## src/rtl/gci_std_display_fill_engine.sv

```systemverilog
// Rectangle fill engine for the display controller's VRAM write port.
// Latches a rectangle on iSTART, clips it to the screen, then issues one
// pixel write per accepted cycle in row-major order. The row base address is
// updated by adding the pitch, so the only multiply is in the one-cycle SETUP.
module gci_std_display_fill_engine #(
    parameter int          P_H_WIDTH   = 640,
    parameter int          P_V_HEIGHT  = 480,
    parameter logic [31:0] P_ADDR_BASE = 32'h0
)(
    input  logic        iCLOCK,
    input  logic        inRESET,
    input  logic        iRESET_SYNC,
    input  logic        iSTART,
    input  logic [9:0]  iX,
    input  logic [9:0]  iY,
    input  logic [10:0] iWIDTH,
    input  logic [9:0]  iHEIGHT,
    input  logic [15:0] iCOLOR,
    output logic        oBUSY,
    output logic        oDONE,
    output logic        oIF_WR_REQ,
    input  logic        iIF_WR_BUSY,
    output logic [31:0] oIF_WR_ADDR,
    output logic [31:0] oIF_WR_DATA
);

    localparam logic [31:0] LP_H = 32'(P_H_WIDTH);
    localparam logic [31:0] LP_V = 32'(P_V_HEIGHT);

    typedef enum logic [1:0] {
        L_IDLE  = 2'd0,
        L_SETUP = 2'd1,
        L_WRITE = 2'd2,
        L_DONE  = 2'd3
    } state_t;

    state_t      state, stateNext;

    logic [9:0]  xStart;
    logic [9:0]  x;
    logic [9:0]  y;
    logic [10:0] width;
    logic [9:0]  height;
    logic [15:0] color;
    logic [9:0]  xEnd;
    logic [9:0]  yEnd;
    logic [31:0] rowAddr;

    logic [31:0] xSum, ySum, xLim, yLim;
    logic        empty;
    logic        accept;
    logic        lastCol;
    logic        lastPixel;

    // Clip bounds and emptiness, evaluated from the latched rectangle (used in SETUP).
    always_comb begin
        xSum      = 32'(xStart) + 32'(width);
        ySum      = 32'(y) + 32'(height);
        xLim      = (xSum > LP_H) ? LP_H : xSum;
        yLim      = (ySum > LP_V) ? LP_V : ySum;
        empty     = (width == 11'd0) || (height == 10'd0) ||
                    (32'(xStart) >= LP_H) || (32'(y) >= LP_V);
        accept    = (state == L_WRITE) && !iIF_WR_BUSY;
        lastCol   = (x == xEnd);
        lastPixel = lastCol && (y == yEnd);
    end

    // State register.
    always_ff @(posedge iCLOCK or negedge inRESET) begin
        if (!inRESET) state <= L_IDLE;
        else          state <= stateNext;
    end

    // Next-state and outputs; the sync abort overrides everything.
    always_comb begin
        stateNext   = state;
        oBUSY       = (state != L_IDLE);
        oDONE       = (state == L_DONE);
        oIF_WR_REQ  = (state == L_WRITE);
        oIF_WR_ADDR = 32'h0;
        oIF_WR_DATA = 32'h0;
        case (state)
            L_IDLE:  if (iSTART) stateNext = L_SETUP;
            L_SETUP: stateNext = empty ? L_DONE : L_WRITE;
            L_WRITE: if (accept && lastPixel) stateNext = L_DONE;
            L_DONE:  stateNext = L_IDLE;
            default: stateNext = L_IDLE;
        endcase
        if (iRESET_SYNC) stateNext = L_IDLE;
        if (state == L_WRITE) begin
            oIF_WR_ADDR = rowAddr + 32'(x);
            oIF_WR_DATA = {16'h0, color};
        end
    end

    // Rectangle latch, clip setup and scan cursor.
    always_ff @(posedge iCLOCK or negedge inRESET) begin
        if (!inRESET) begin
            xStart  <= '0;
            x       <= '0;
            y       <= '0;
            width   <= '0;
            height  <= '0;
            color   <= '0;
            xEnd    <= '0;
            yEnd    <= '0;
            rowAddr <= '0;
        end else if (!iRESET_SYNC) begin
            case (state)
                L_IDLE: if (iSTART) begin
                    xStart <= iX;
                    x      <= iX;
                    y      <= iY;
                    width  <= iWIDTH;
                    height <= iHEIGHT;
                    color  <= iCOLOR;
                end
                L_SETUP: begin
                    // Values are meaningless for an empty rectangle; it never reaches WRITE.
                    xEnd    <= 10'(xLim - 32'd1);
                    yEnd    <= 10'(yLim - 32'd1);
                    rowAddr <= P_ADDR_BASE + 32'(y) * LP_H;
                end
                L_WRITE: if (accept) begin
                    if (lastCol) begin
                        if (!lastPixel) begin
                            x       <= xStart;
                            y       <= y + 10'd1;
                            rowAddr <= rowAddr + LP_H;
                        end
                    end else begin
                        x <= x + 10'd1;
                    end
                end
                default: ;
            endcase
        end
    end

endmodule

```

## config.mk

```make
export PLATFORM = ihp-sg13g2
export DESIGN_NAME = gci_std_display_fill_engine
export DESIGN_NICKNAME = d
export VERILOG_FILES = /design/src/rtl/gci_std_display_fill_engine.sv
export SDC_FILE = /design/constraint.sdc
export NUM_CORES = 1
export LEC_CHECK = 0
export BUFFER_PORTS_ARGS = -buffer_cell sg13g2_buf_2
export CORE_ASPECT_RATIO = 0.9
export CORE_MARGIN = 20
export CORE_UTILIZATION = 35
export DETAILED_ROUTE_END_ITERATION = 10
export SETUP_SLACK_MARGIN = 0.15
export SLEW_MARGIN = 10
export SYNTH_ARGS = -nofsm -noshare
export SYNTH_HDL_FRONTEND = slang
export SYNTH_SLANG_ARGS = --single-unit
export TNS_END_PERCENT = 1
```

## constraint.sdc

```tcl
create_clock -name iCLOCK -period 1.75 [get_ports iCLOCK]
set_input_delay 0.175 -clock iCLOCK [delete_from_list [all_inputs] [get_ports iCLOCK]]
set_output_delay 0.175 -clock iCLOCK [all_outputs]
set_load 0.01 [all_outputs]
```

* After elaboration in Yosys (flattened, before gate mapping)
Index checks and enable logic that the tools add are counted.
Storage, ports and cells: bits of input ports 62, flip-flop bits (word level) 121
Cells by class: bitwise gates (word level) 1, add/subtract/negate cells 8, multiply operators 1, equality and inequality tests 12, multiplexer cells 23, reduce and logical (&&, ||, !) cells 19, order comparisons 4
Operator list (count):
- $mux 32 | 4
- $mux 10 | 10
- $pmux 32 s2 | 1
- $pmux 10 s2 | 2
- $add 32x10->32 | 1
- $add 32x10->32 const B | 1
- $add 10x1->10 const B | 2
- $eq 10x10->1 | 2
- $sub 10x1->10 const B | 2
- $mux 16 | 1
- $mul 10x3->13 const B | 1
- $add 10x11->12 | 1
- $gt 12x10->1 const B | 1
- $add 10x10->11 | 1
- $gt 11x9->1 const B | 1
- $logic_not 11->1 | 1
- $ge 10x10->1 const B | 1
- $ge 10x9->1 const B | 1
- $logic_not 10->1 | 1
- $reduce_and 5->1 | 2
- $pmux 2 s4 | 1
- $mux 2 | 3
- $ne 3x3->1 const B | 2
- $reduce_and 6->1 | 1
- 14 further kinds | 24

* Logic depth before layout (Yosys ltp)
Gate-level depths: netlist (run 1).
depth after elaboration 7, depth in mapped cells 12

* Least setup slack after synthesis (run 1)
OpenSTA, ideal clock, no wires.
kind register to output, start register rowAddr[7], end output port oIF_WR_ADDR[28], path buffers 1, stages on the path, launching flop included 11, slack 0.089 ns, arrival time 1.486 ns, required time 1.575 ns, path through dfrbpq_1 > buf_2 > a21o_1 > a221oi_1 > nor3_1 > and2_1 > nand2_1 > nor4_1 > nand2_1 > xor2_1 > nor2_1
On the way: longest elaborated chain between the ends 2
Ends and longest elaborated chain:
- start, declared | line 47 | logic [31:0] rowAddr;
- start signal, assigned | line 122 | rowAddr <= P_ADDR_BASE + 32'(y) * LP_H;
- start signal, assigned | line 129 | rowAddr <= rowAddr + LP_H;
- $add 32x10->32 | line 91 | oIF_WR_ADDR = rowAddr + 32'(x);
- $mux 32 | line 90 | if (state == L_WRITE) begin
- end, declared | line 23 | output logic [31:0] oIF_WR_ADDR,
No other way between the ends.

* Worst setup path after layout (run 1)
start register rowAddr[16], end output port oIF_WR_ADDR[29]
The elaborated chain is that of the path after synthesis.

==> impl_metrics.prom, run 1 <==
# TYPE chip_impl_metric gauge
chip_impl_info{name="violations_in_the_final_reports",value="fanout limit, setup timing"} 1
chip_impl_metric{name="timing.final.setup_violations",unit=""} 19
chip_impl_metric{name="pin_count_of_the_biggest_net_entering_global_routing",unit=""} 17
chip_impl_metric{name="gp_congestion",unit=""} 0.516
chip_impl_metric{name="worstRegToRegCells",unit=""} 9
chip_impl_info{name="tritoncts_clock_tree",value="done"} 1
chip_impl_metric{name="numCtsBuffers",unit=""} 49
chip_impl_metric{name="internal_pwr_total",unit="uW"} 10300
chip_impl_info{name="mostFrequentLayoutCells",value="sg13g2_buf_1 (151), sg13g2_buf_2 (144), sg13g2_nor2_1 (103), sg13g2_dfrbpq_1 (98), sg13g2_o21ai_1 (90)"} 1
chip_impl_metric{name="totalNegativeSetupSlack",unit="ns"} -1.22
chip_impl_metric{name="netlist_instances",unit=""} 1120
chip_impl_metric{name="clock_skew_after_layout",unit="ns"} 0.0146
chip_impl_metric{name="timing.reg2reg.setup_slack",unit="ns"} -0.10
chip_impl_info{name="regToRegEndpoint",value="rowAddr[28]"} 1
chip_impl_metric{name="final_layout_size_suffix_gt1_frac",unit=""} 0.201
chip_impl_metric{name="totalWireLength",unit="mm"} 38.0
chip_impl_metric{name="yosys_register_bits",unit=""} 114
chip_impl_info{name="layout.cells.most_common",value="sg13g2_buf_1"} 1
chip_impl_metric{name="timing.final.crit_share",unit=""} 1.09
chip_impl_metric{name="drt_iter0_drc",unit=""} 451
chip_impl_metric{name="place.port_buffers",unit=""} 112
chip_impl_metric{name="synth_cell_types",unit=""} 35
chip_impl_info{name="worst_r2r_startpoint",value="x[9]"} 1
chip_impl_metric{name="drt_pre_antenna_iters",unit=""} 5
chip_impl_metric{name="slew_at_the_pin_closest_to_its_max_slew_limit",unit="ns"} 0.311
chip_impl_metric{name="synth_seq_area_share",unit=""} 0.360
chip_impl_metric{name="p_sw",unit="uW"} 5170
chip_impl_metric{name="pwr_density_cell",unit="nW/um2"} 778
chip_impl_info{name="grt_setup_unrepaired",value="true"} 1
chip_impl_metric{name="cts_max_level",unit=""} 5
chip_impl_metric{name="floorplan.die.width",unit="um"} 262
chip_impl_metric{name="place.detailed.hpwl",unit="mm"} 29.3
chip_impl_metric{name="route.detailed.drc",unit=""} 0
chip_impl_metric{name="clock_path_buffers",unit=""} 3
chip_impl_metric{name="clock_power_share",unit=""} 0.248
chip_impl_metric{name="worst_ep_required_time",unit="ns"} 1.57
chip_impl_metric{name="total_routing_resource_utilization_after_global_routing",unit=""} 0.0786
chip_impl_metric{name="tapCellCount",unit=""} 0
chip_impl_metric{name="report.final.hold_viol_count",unit=""} 0
chip_impl_metric{name="final_period_minus_worst_setup_slack",unit="ns"} 1.90
chip_impl_metric{name="total_via_count_in_the_routed_design",unit=""} 8562
chip_impl_metric{name="clock_sinks",unit=""} 114
chip_impl_metric{name="clk-insertion-delay-late",unit="ns"} 0.37
chip_impl_metric{name="crit_path_max_fanout",unit=""} 4
chip_impl_metric{name="timing.max_cap.violations",unit=""} 0
chip_impl_info{name="timing.critical_path.from_type",value="flip-flop"} 1
chip_impl_info{name="cts-root-buf",value="sg13g2_buf_8"} 1
chip_impl_info{name="min-delay-path-class",value="in2reg"} 1
chip_impl_info{name="whs_endpoint",value="height[0]"} 1
chip_impl_metric{name="p_seq_frac",unit=""} 0.347
chip_impl_info{name="status",value="complete, but fails checks"} 1
chip_impl_metric{name="synthesis.area",unit="um2"} 15500
chip_impl_info{name="criticalPathCategory",value="reg2out"} 1
chip_impl_metric{name="synthesis.area_per_instance",unit="um2"} 13.8
chip_impl_metric{name="number_of_routed_nets_with_antenna_violations",unit=""} 0
chip_impl_metric{name="chipHeight",unit="um"} 240
chip_impl_metric{name="grt_ovf",unit=""} 0
chip_impl_metric{name="timing.slew.headroom",unit=""} 0.876
chip_impl_metric{name="max_fanout_violation_count",unit=""} 1
chip_impl_metric{name="max_clock_freq",unit="GHz"} 0.525
chip_impl_metric{name="cp.arrival",unit="ns"} 1.73
chip_impl_metric{name="synthToLayoutAreaGrowth",unit="%"} 28.5
chip_impl_metric{name="power.share.combinational",unit=""} 0.405
chip_impl_metric{name="n_antenna_cell",unit=""} 0
chip_impl_metric{name="power",unit="uW"} 15500
chip_impl_metric{name="sw_ratio",unit=""} 0.334
chip_impl_metric{name="route.detailed.wl_per_inst",unit="um"} 26.7
chip_impl_metric{name="core_area",unit="um2"} 43500
chip_impl_metric{name="setup_ws",unit="ns"} -0.155
chip_impl_metric{name="cts.reportedPaths.clkPinSlew",unit="ns"} 0.02
chip_impl_metric{name="vdd.ir_drop.worst",unit="mV"} 27.8
chip_impl_metric{name="grt_pass1_wl",unit="mm"} 58.4
chip_impl_info{name="hold_path_startpoint",value="iHEIGHT[0]"} 1
chip_impl_metric{name="die_area",unit="um2"} 62800
chip_impl_metric{name="maxSlewViolCount",unit=""} 0
chip_impl_metric{name="floorplan.initialDensity",unit=""} 0.356
chip_impl_metric{name="routed_via_density",unit=""} 6.03
chip_impl_metric{name="power_leakage",unit="uW"} 1.60
chip_impl_metric{name="std_cell_rows",unit=""} 52
chip_impl_metric{name="layout_net_count",unit=""} 1471
chip_impl_metric{name="synth-warning-count",unit=""} 1
chip_impl_info{name="endpoint_kind",value="output port"} 1
chip_impl_metric{name="antenna_found_initial",unit=""} 0
chip_impl_metric{name="first_global_vias",unit=""} 8785
chip_impl_metric{name="design.portCount",unit=""} 129
chip_impl_metric{name="timing.hold.worst_path_depth",unit=""} 2
[state kept, by name (all words and copies together), names as in the netlist]
signal and count:
x 10, xStart 10, height 10, rowAddr 25, xEnd 10, state 2
color 16, y 10, width 11, yEnd 10
[cells by family (layout without fill, tap and decap cells)]
family | count (synthesis) | count (layout) | synth area share
DFF | 114 | 114 | 0.360
muxes | 54 | 54 | 0.0632
xor gates and xnor gates | 107 | 107 | 0.100
and+or+nand+nor | 435 | 435 | 0.244
AOI/OAI and AO/OA | 225 | 225 | 0.146
other | 1 | 16 | 0.000468
buffers and inverters | 184 | 470 | 0.0856
[how the worst max path moves through the flow]
stage,start,to,slack [ns],cells after the start
3_3_place_gp,x[8],rowAddr[28],-0.16,9
6_report,rowAddr[16],oIF_WR_ADDR[29],-0.15,9
5_1_grt,x[7],oIF_WR_ADDR[11],-0.31,13
3_5_place_dp,x[8],rowAddr[28],-0.19,9
4_1_cts,x[7],oIF_WR_ADDR[25],-0.16,10
2_1_floorplan,x[9],rowAddr[28],0.12,11
[final cells by class]
type | count | area (um2)
clock buffers | 49 | 1500
fillers | 2623 | 23600
multi-input cells | 821 | 8870
clock inverters | 14 | 76.2
tie cells | 16 | 116
inverters | 53 | 294
repair buffers | 354 | 3450
flip-flops and latches | 114 | 5610
[synth_stat cells]
library cell | instances | area share
sg13g2_nand2_2 | 1 | 0.00070
sg13g2_a21o_1 | 19 | 0.016
sg13g2_dfrbpq_1 | 114 | 0.36
sg13g2_tielo | 1 | 0.00047
sg13g2_buf_1 | 111 | 0.052
sg13g2_a221oi_1 | 16 | 0.015
sg13g2_nand3_1 | 37 | 0.022
sg13g2_buf_2 | 16 | 0.0094
sg13g2_and4_1 | 5 | 0.0047
sg13g2_nand4_1 | 11 | 0.0077
sg13g2_xnor2_1 | 65 | 0.061
sg13g2_or4_1 | 6 | 0.0056
sg13g2_mux2_1 | 54 | 0.063
sg13g2_and3_1 | 13 | 0.011
sg13g2_nor3_2 | 1 | 0.0011
sg13g2_or3_1 | 3 | 0.0025
sg13g2_inv_2 | 1 | 0.00047
sg13g2_buf_4 | 1 | 0.00094
sg13g2_nor2_2 | 2 | 0.0014
sg13g2_o21ai_1 | 90 | 0.053
sg13g2_nand2_1 | 88 | 0.041
sg13g2_nor2_1 | 113 | 0.053
sg13g2_and2_1 | 53 | 0.031
sg13g2_nor2b_1 | 15 | 0.0088
sg13g2_a21oi_1 | 65 | 0.038
sg13g2_buf_8 | 3 | 0.0046
sg13g2_a22oi_1 | 34 | 0.024
sg13g2_or2_1 | 10 | 0.0059
sg13g2_nand3b_1 | 3 | 0.0025
sg13g2_nor3_1 | 33 | 0.019
sg13g2_xor2_1 | 42 | 0.039
sg13g2_inv_1 | 52 | 0.018
sg13g2_a21oi_2 | 1 | 0.00094
sg13g2_nor4_1 | 24 | 0.017
sg13g2_nand2b_1 | 17 | 0.0099
[metal layers]
| layer | wire length, um | global-route usage |
|---|---|---|
| Metal5 | 1 | 0 |
| Metal4 | 1090 | 0.00220 |
| Metal3 | 16200 | 0.125 |
| Metal2 | 20700 | 0.194 |
[power by group through the flow]
stage          registers [uW]  logic, uW  clock network, uW
2_1_floorplan            4920       4630                  0
3_3_place_gp             5330       5630                  0
3_5_place_dp             5350       5730                  0
4_1_cts                  5360       6100               3860
5_1_grt                  5480       6930               4010
6_report                 5380       6270               3840
[per-stage QoR]
stage	utilization	std cells	setup slack, ns	hold slack (ns)	cell area [um2]
after floorplan	-	1135	0.115	0.270	15600
after global routing	0.458	1421	-0.310	0.00764	19900
final	0.458	1421	-0.155	0.0232	19900
after global placement	0.391	1301	-0.161	0.286	17000
after CTS	0.454	1418	-0.159	0.000540	19700
after detailed placement	0.391	1301	-0.186	0.286	17000
[repair_timing]
action                                  4_1_cts  5_1_grt
endpoints found under the setup margin      108      108
gates cloned                                  0        0
gates resized for setup                      78       33
hold buffers                                 41        3
endpoints found under the hold margin        42        3
pin swaps                                    62       31
setup buffers                                13        0
[worst max-delay path, stage by stage (launching register included)]
cell             delay (ns)
sg13g2_dfrbpq_1        0.22
sg13g2_and2_2          0.15
sg13g2_and4_1          0.18
sg13g2_and2_1          0.13
sg13g2_nand3_1         0.14
sg13g2_nor2_2          0.12
sg13g2_nand3_1         0.13
sg13g2_xor2_1          0.12
sg13g2_nor2_1          0.06
sg13g2_buf_2           0.10
No activity file was read; power rests on OpenSTA's default activity.
==> run 2: changes to the inputs <==
- SETUP_SLACK_MARGIN: 0.15 -> 0.5
==> impl_metrics.prom, run 2 (same netlist as run 1, synthesis figures left out) <==
# TYPE chip_impl_metric gauge
chip_impl_info{name="endpoint_kind",value="output port"} 1
chip_impl_info{name="min-delay-path-class",value="in2reg"} 1
chip_impl_metric{name="route.detailed.wl_per_inst",unit="um"} 27.0
chip_impl_metric{name="sw_ratio",unit=""} 0.332
chip_impl_info{name="hold_path_startpoint",value="iY[0]"} 1
chip_impl_metric{name="timing.final.crit_share",unit=""} 1.08
chip_impl_metric{name="vdd.ir_drop.worst",unit="mV"} 10.2
chip_impl_metric{name="totalWireLength",unit="mm"} 38.4
chip_impl_metric{name="clock_power_share",unit=""} 0.243
chip_impl_metric{name="std_cell_rows",unit=""} 52
chip_impl_metric{name="placed_area",unit="um2"} 17000
chip_impl_metric{name="first_global_vias",unit=""} 8691
chip_impl_info{name="tritoncts_clock_tree",value="done"} 1
chip_impl_metric{name="chipHeight",unit="um"} 240
chip_impl_info{name="cts-root-buf",value="sg13g2_buf_8"} 1
chip_impl_metric{name="cp.arrival",unit="ns"} 1.72
chip_impl_metric{name="clock_path_buffers",unit=""} 3
chip_impl_metric{name="clock_sinks",unit=""} 114
chip_impl_metric{name="route.detailed.drc",unit=""} 0
chip_impl_metric{name="metal3_usage",unit=""} 0.124
chip_impl_metric{name="cts.reportedPaths.clkPinSlew",unit="ns"} 0.02
chip_impl_metric{name="timing.max_cap.violations",unit=""} 0
chip_impl_metric{name="pwr_density_cell",unit="nW/um2"} 768
chip_impl_metric{name="metal4_usage",unit=""} 0.00144
chip_impl_metric{name="floorplan.die.width",unit="um"} 262
chip_impl_metric{name="final_layout_size_suffix_gt1_frac",unit=""} 0.229
chip_impl_metric{name="power_leakage",unit="uW"} 1.59
chip_impl_metric{name="core_area",unit="um2"} 43500
chip_impl_metric{name="grt_ovf",unit=""} 0
chip_impl_metric{name="final_non_filler_cells",unit=""} 1420
chip_impl_info{name="layout.cells.most_common",value="sg13g2_buf_2"} 1
chip_impl_metric{name="number_of_flip_flops_in_the_largest_register",unit=""} 25
chip_impl_metric{name="power",unit="uW"} 15800
chip_impl_metric{name="pre_cts_ws",unit="ns"} -0.0766
chip_impl_metric{name="die_area",unit="um2"} 62800
chip_impl_metric{name="antenna_found_initial",unit=""} 0
chip_impl_metric{name="clock_skew_after_layout",unit="ns"} 0.00657
chip_impl_metric{name="numCtsBuffers",unit=""} 49
chip_impl_info{name="criticalPathCategory",value="reg2out"} 1
chip_impl_metric{name="timing.reg2reg.setup_slack",unit="ns"} 0.01
chip_impl_metric{name="pin_count_of_the_biggest_net_entering_global_routing",unit=""} 17
chip_impl_metric{name="maxSlewViolCount",unit=""} 0
chip_impl_metric{name="worst_ep_required_time",unit="ns"} 1.57
chip_impl_metric{name="place.detailed.hpwl",unit="mm"} 29.2
chip_impl_info{name="timing.critical_path.from_type",value="flip-flop"} 1
chip_impl_metric{name="number_of_routed_nets_with_antenna_violations",unit=""} 0
chip_impl_metric{name="total_via_count_in_the_routed_design",unit=""} 8580
chip_impl_metric{name="p_seq_frac",unit=""} 0.342
chip_impl_metric{name="setup_ws",unit="ns"} -0.146
chip_impl_metric{name="routed_via_density",unit=""} 6.04
chip_impl_metric{name="drt_pre_antenna_iters",unit=""} 5
chip_impl_info{name="violations_in_the_final_reports",value="fanout limit, setup timing"} 1
chip_impl_info{name="largestRegisters",value="rowAddr (25), color (16), width (11)"} 1
chip_impl_metric{name="global_route.usage.metal2",unit=""} 0.199
chip_impl_metric{name="gp_congestion",unit=""} 0.512
chip_impl_metric{name="drt_iter0_drc",unit=""} 439
chip_impl_metric{name="timing.slew.headroom",unit=""} 0.875
chip_impl_metric{name="timing.hold.worst_path_depth",unit=""} 3
chip_impl_info{name="worstSetupStartpoint",value="x[7]"} 1
chip_impl_metric{name="total_routing_resource_utilization_after_global_routing",unit=""} 0.0790
chip_impl_metric{name="post-route-cell-area",unit="um2"} 20500
chip_impl_metric{name="synthToLayoutAreaGrowth",unit="%"} 32.3
chip_impl_metric{name="max_fanout_violation_count",unit=""} 1
chip_impl_metric{name="grt_pass1_wl",unit="mm"} 58.7
chip_impl_metric{name="final_period_minus_worst_setup_slack",unit="ns"} 1.90
chip_impl_info{name="status",value="complete, but fails checks"} 1
chip_impl_metric{name="power.share.combinational",unit=""} 0.414
chip_impl_metric{name="slew_at_the_pin_closest_to_its_max_slew_limit",unit="ns"} 0.314
chip_impl_info{name="mostFrequentLayoutCells",value="sg13g2_buf_2 (147), sg13g2_buf_1 (129), sg13g2_dfrbpq_1 (92), sg13g2_nor2_1 (91), sg13g2_o21ai_1 (90)"} 1
chip_impl_metric{name="floorplan.initialDensity",unit=""} 0.356
chip_impl_metric{name="internal_pwr_total",unit="uW"} 10500
chip_impl_info{name="global_route.peak_usage_layer",value="Metal2"} 1
chip_impl_metric{name="clk-insertion-delay-late",unit="ns"} 0.37
chip_impl_metric{name="report.final.hold_viol_count",unit=""} 0
chip_impl_info{name="worst_r2r_startpoint",value="x[3]"} 1
chip_impl_metric{name="max_clock_freq",unit="GHz"} 0.527
chip_impl_metric{name="worstRegToRegCells",unit=""} 9
chip_impl_metric{name="design.portCount",unit=""} 129
chip_impl_metric{name="p_sw",unit="uW"} 5240
chip_impl_metric{name="cts_max_level",unit=""} 5
chip_impl_metric{name="crit_path_max_fanout",unit=""} 4
chip_impl_metric{name="place.port_buffers",unit=""} 112
chip_impl_metric{name="tapCellCount",unit=""} 0
chip_impl_metric{name="layout_net_count",unit=""} 1470
chip_impl_metric{name="dp_cells",unit=""} 1294
chip_impl_metric{name="n_antenna_cell",unit=""} 0
chip_impl_info{name="grt_setup_unrepaired",value="true"} 1
chip_impl_metric{name="timing.final.setup_violations",unit=""} 15
chip_impl_info{name="max_flop_register",value="rowAddr"} 1
## run 2: cell count changes in the layout (fill, tap and decap cells not counted), moves of 6 or more
cell             previous run  this run
sg13g2_dfrbpq_1            98        92
sg13g2_buf_16              18        29
sg13g2_nor2_1             103        91
sg13g2_buf_1              151       129
sg13g2_nor2_2              12        24
sg13g2_dfrbpq_2            16        22
sg13g2_buf_8               39        45
## run 2: what timing repair did
action                     in CTS  in global routing
pin swaps                     123                 43
resized for setup             158                 25
hold endpoints to repair       42                  5
hold buffers                   42                  5
setup buffers                  10                  6
setup endpoints to repair     123                144
## run 2: through the flow
stage          TNS (ns)  hold slack (ns)  utilization
2_1_floorplan         0            0.270            -
3_3_place_gp          0            0.283        0.390
3_5_place_dp     -0.186            0.284        0.390
4_1_cts          -0.994          0.00343        0.465
5_1_grt           -3.98          0.00341        0.472
6_report          -1.40           0.0111        0.472
## run 2: layout make-up
class / count / area [um2]
clock buffers: 49 / 1500
clock inverters: 14 / 76.2
fillers: 2578 / 23000
inverters: 53 / 298
multi-input cells: 821 / 8910
flip-flops and latches: 114 / 5620
tie cells: 16 / 116
repair buffers: 353 / 3980
## run 2: worst paths after layout
check | to
max in group asynchronous | rowAddr[16]
min in group asynchronous | height[1]
max reg2reg | rowAddr[28]
min reg2reg | xEnd[8]
max | oIF_WR_ADDR[25]
min | y[0]
## run 2: critical path: stages (launching register included)
cell and delay (ns):
sg13g2_dfrbpq_2 0.19, sg13g2_a21o_1 0.12, sg13g2_a221oi_1 0.13, sg13g2_nor3_2 0.12, sg13g2_and2_2 0.15, sg13g2_and3_1 0.15
sg13g2_and2_1 0.11, sg13g2_nand3_1 0.10, sg13g2_xor2_1 0.13, sg13g2_nor2_1 0.07, sg13g2_buf_2 0.09
## run 2: per-layer routing
| layer | part of all wire | routed length, um |
|---|---|---|
| Metal3 | 0.42 | 16200 |
| Metal5 | 0 | 0 |
| Metal4 | 0.033 | 1280 |
| Metal2 | 0.55 | 20900 |
## run 2: power groups by stage
stage               Sequential [uW]  Combinational (uW)  Clock [uW]
floorplan                      4920                4630           0
global placement               5330                5670           0
detailed placement             5350                5740           0
CTS                            5390                6360        3850
global route                   5500                7150        4000
finish                         5400                6530        3840
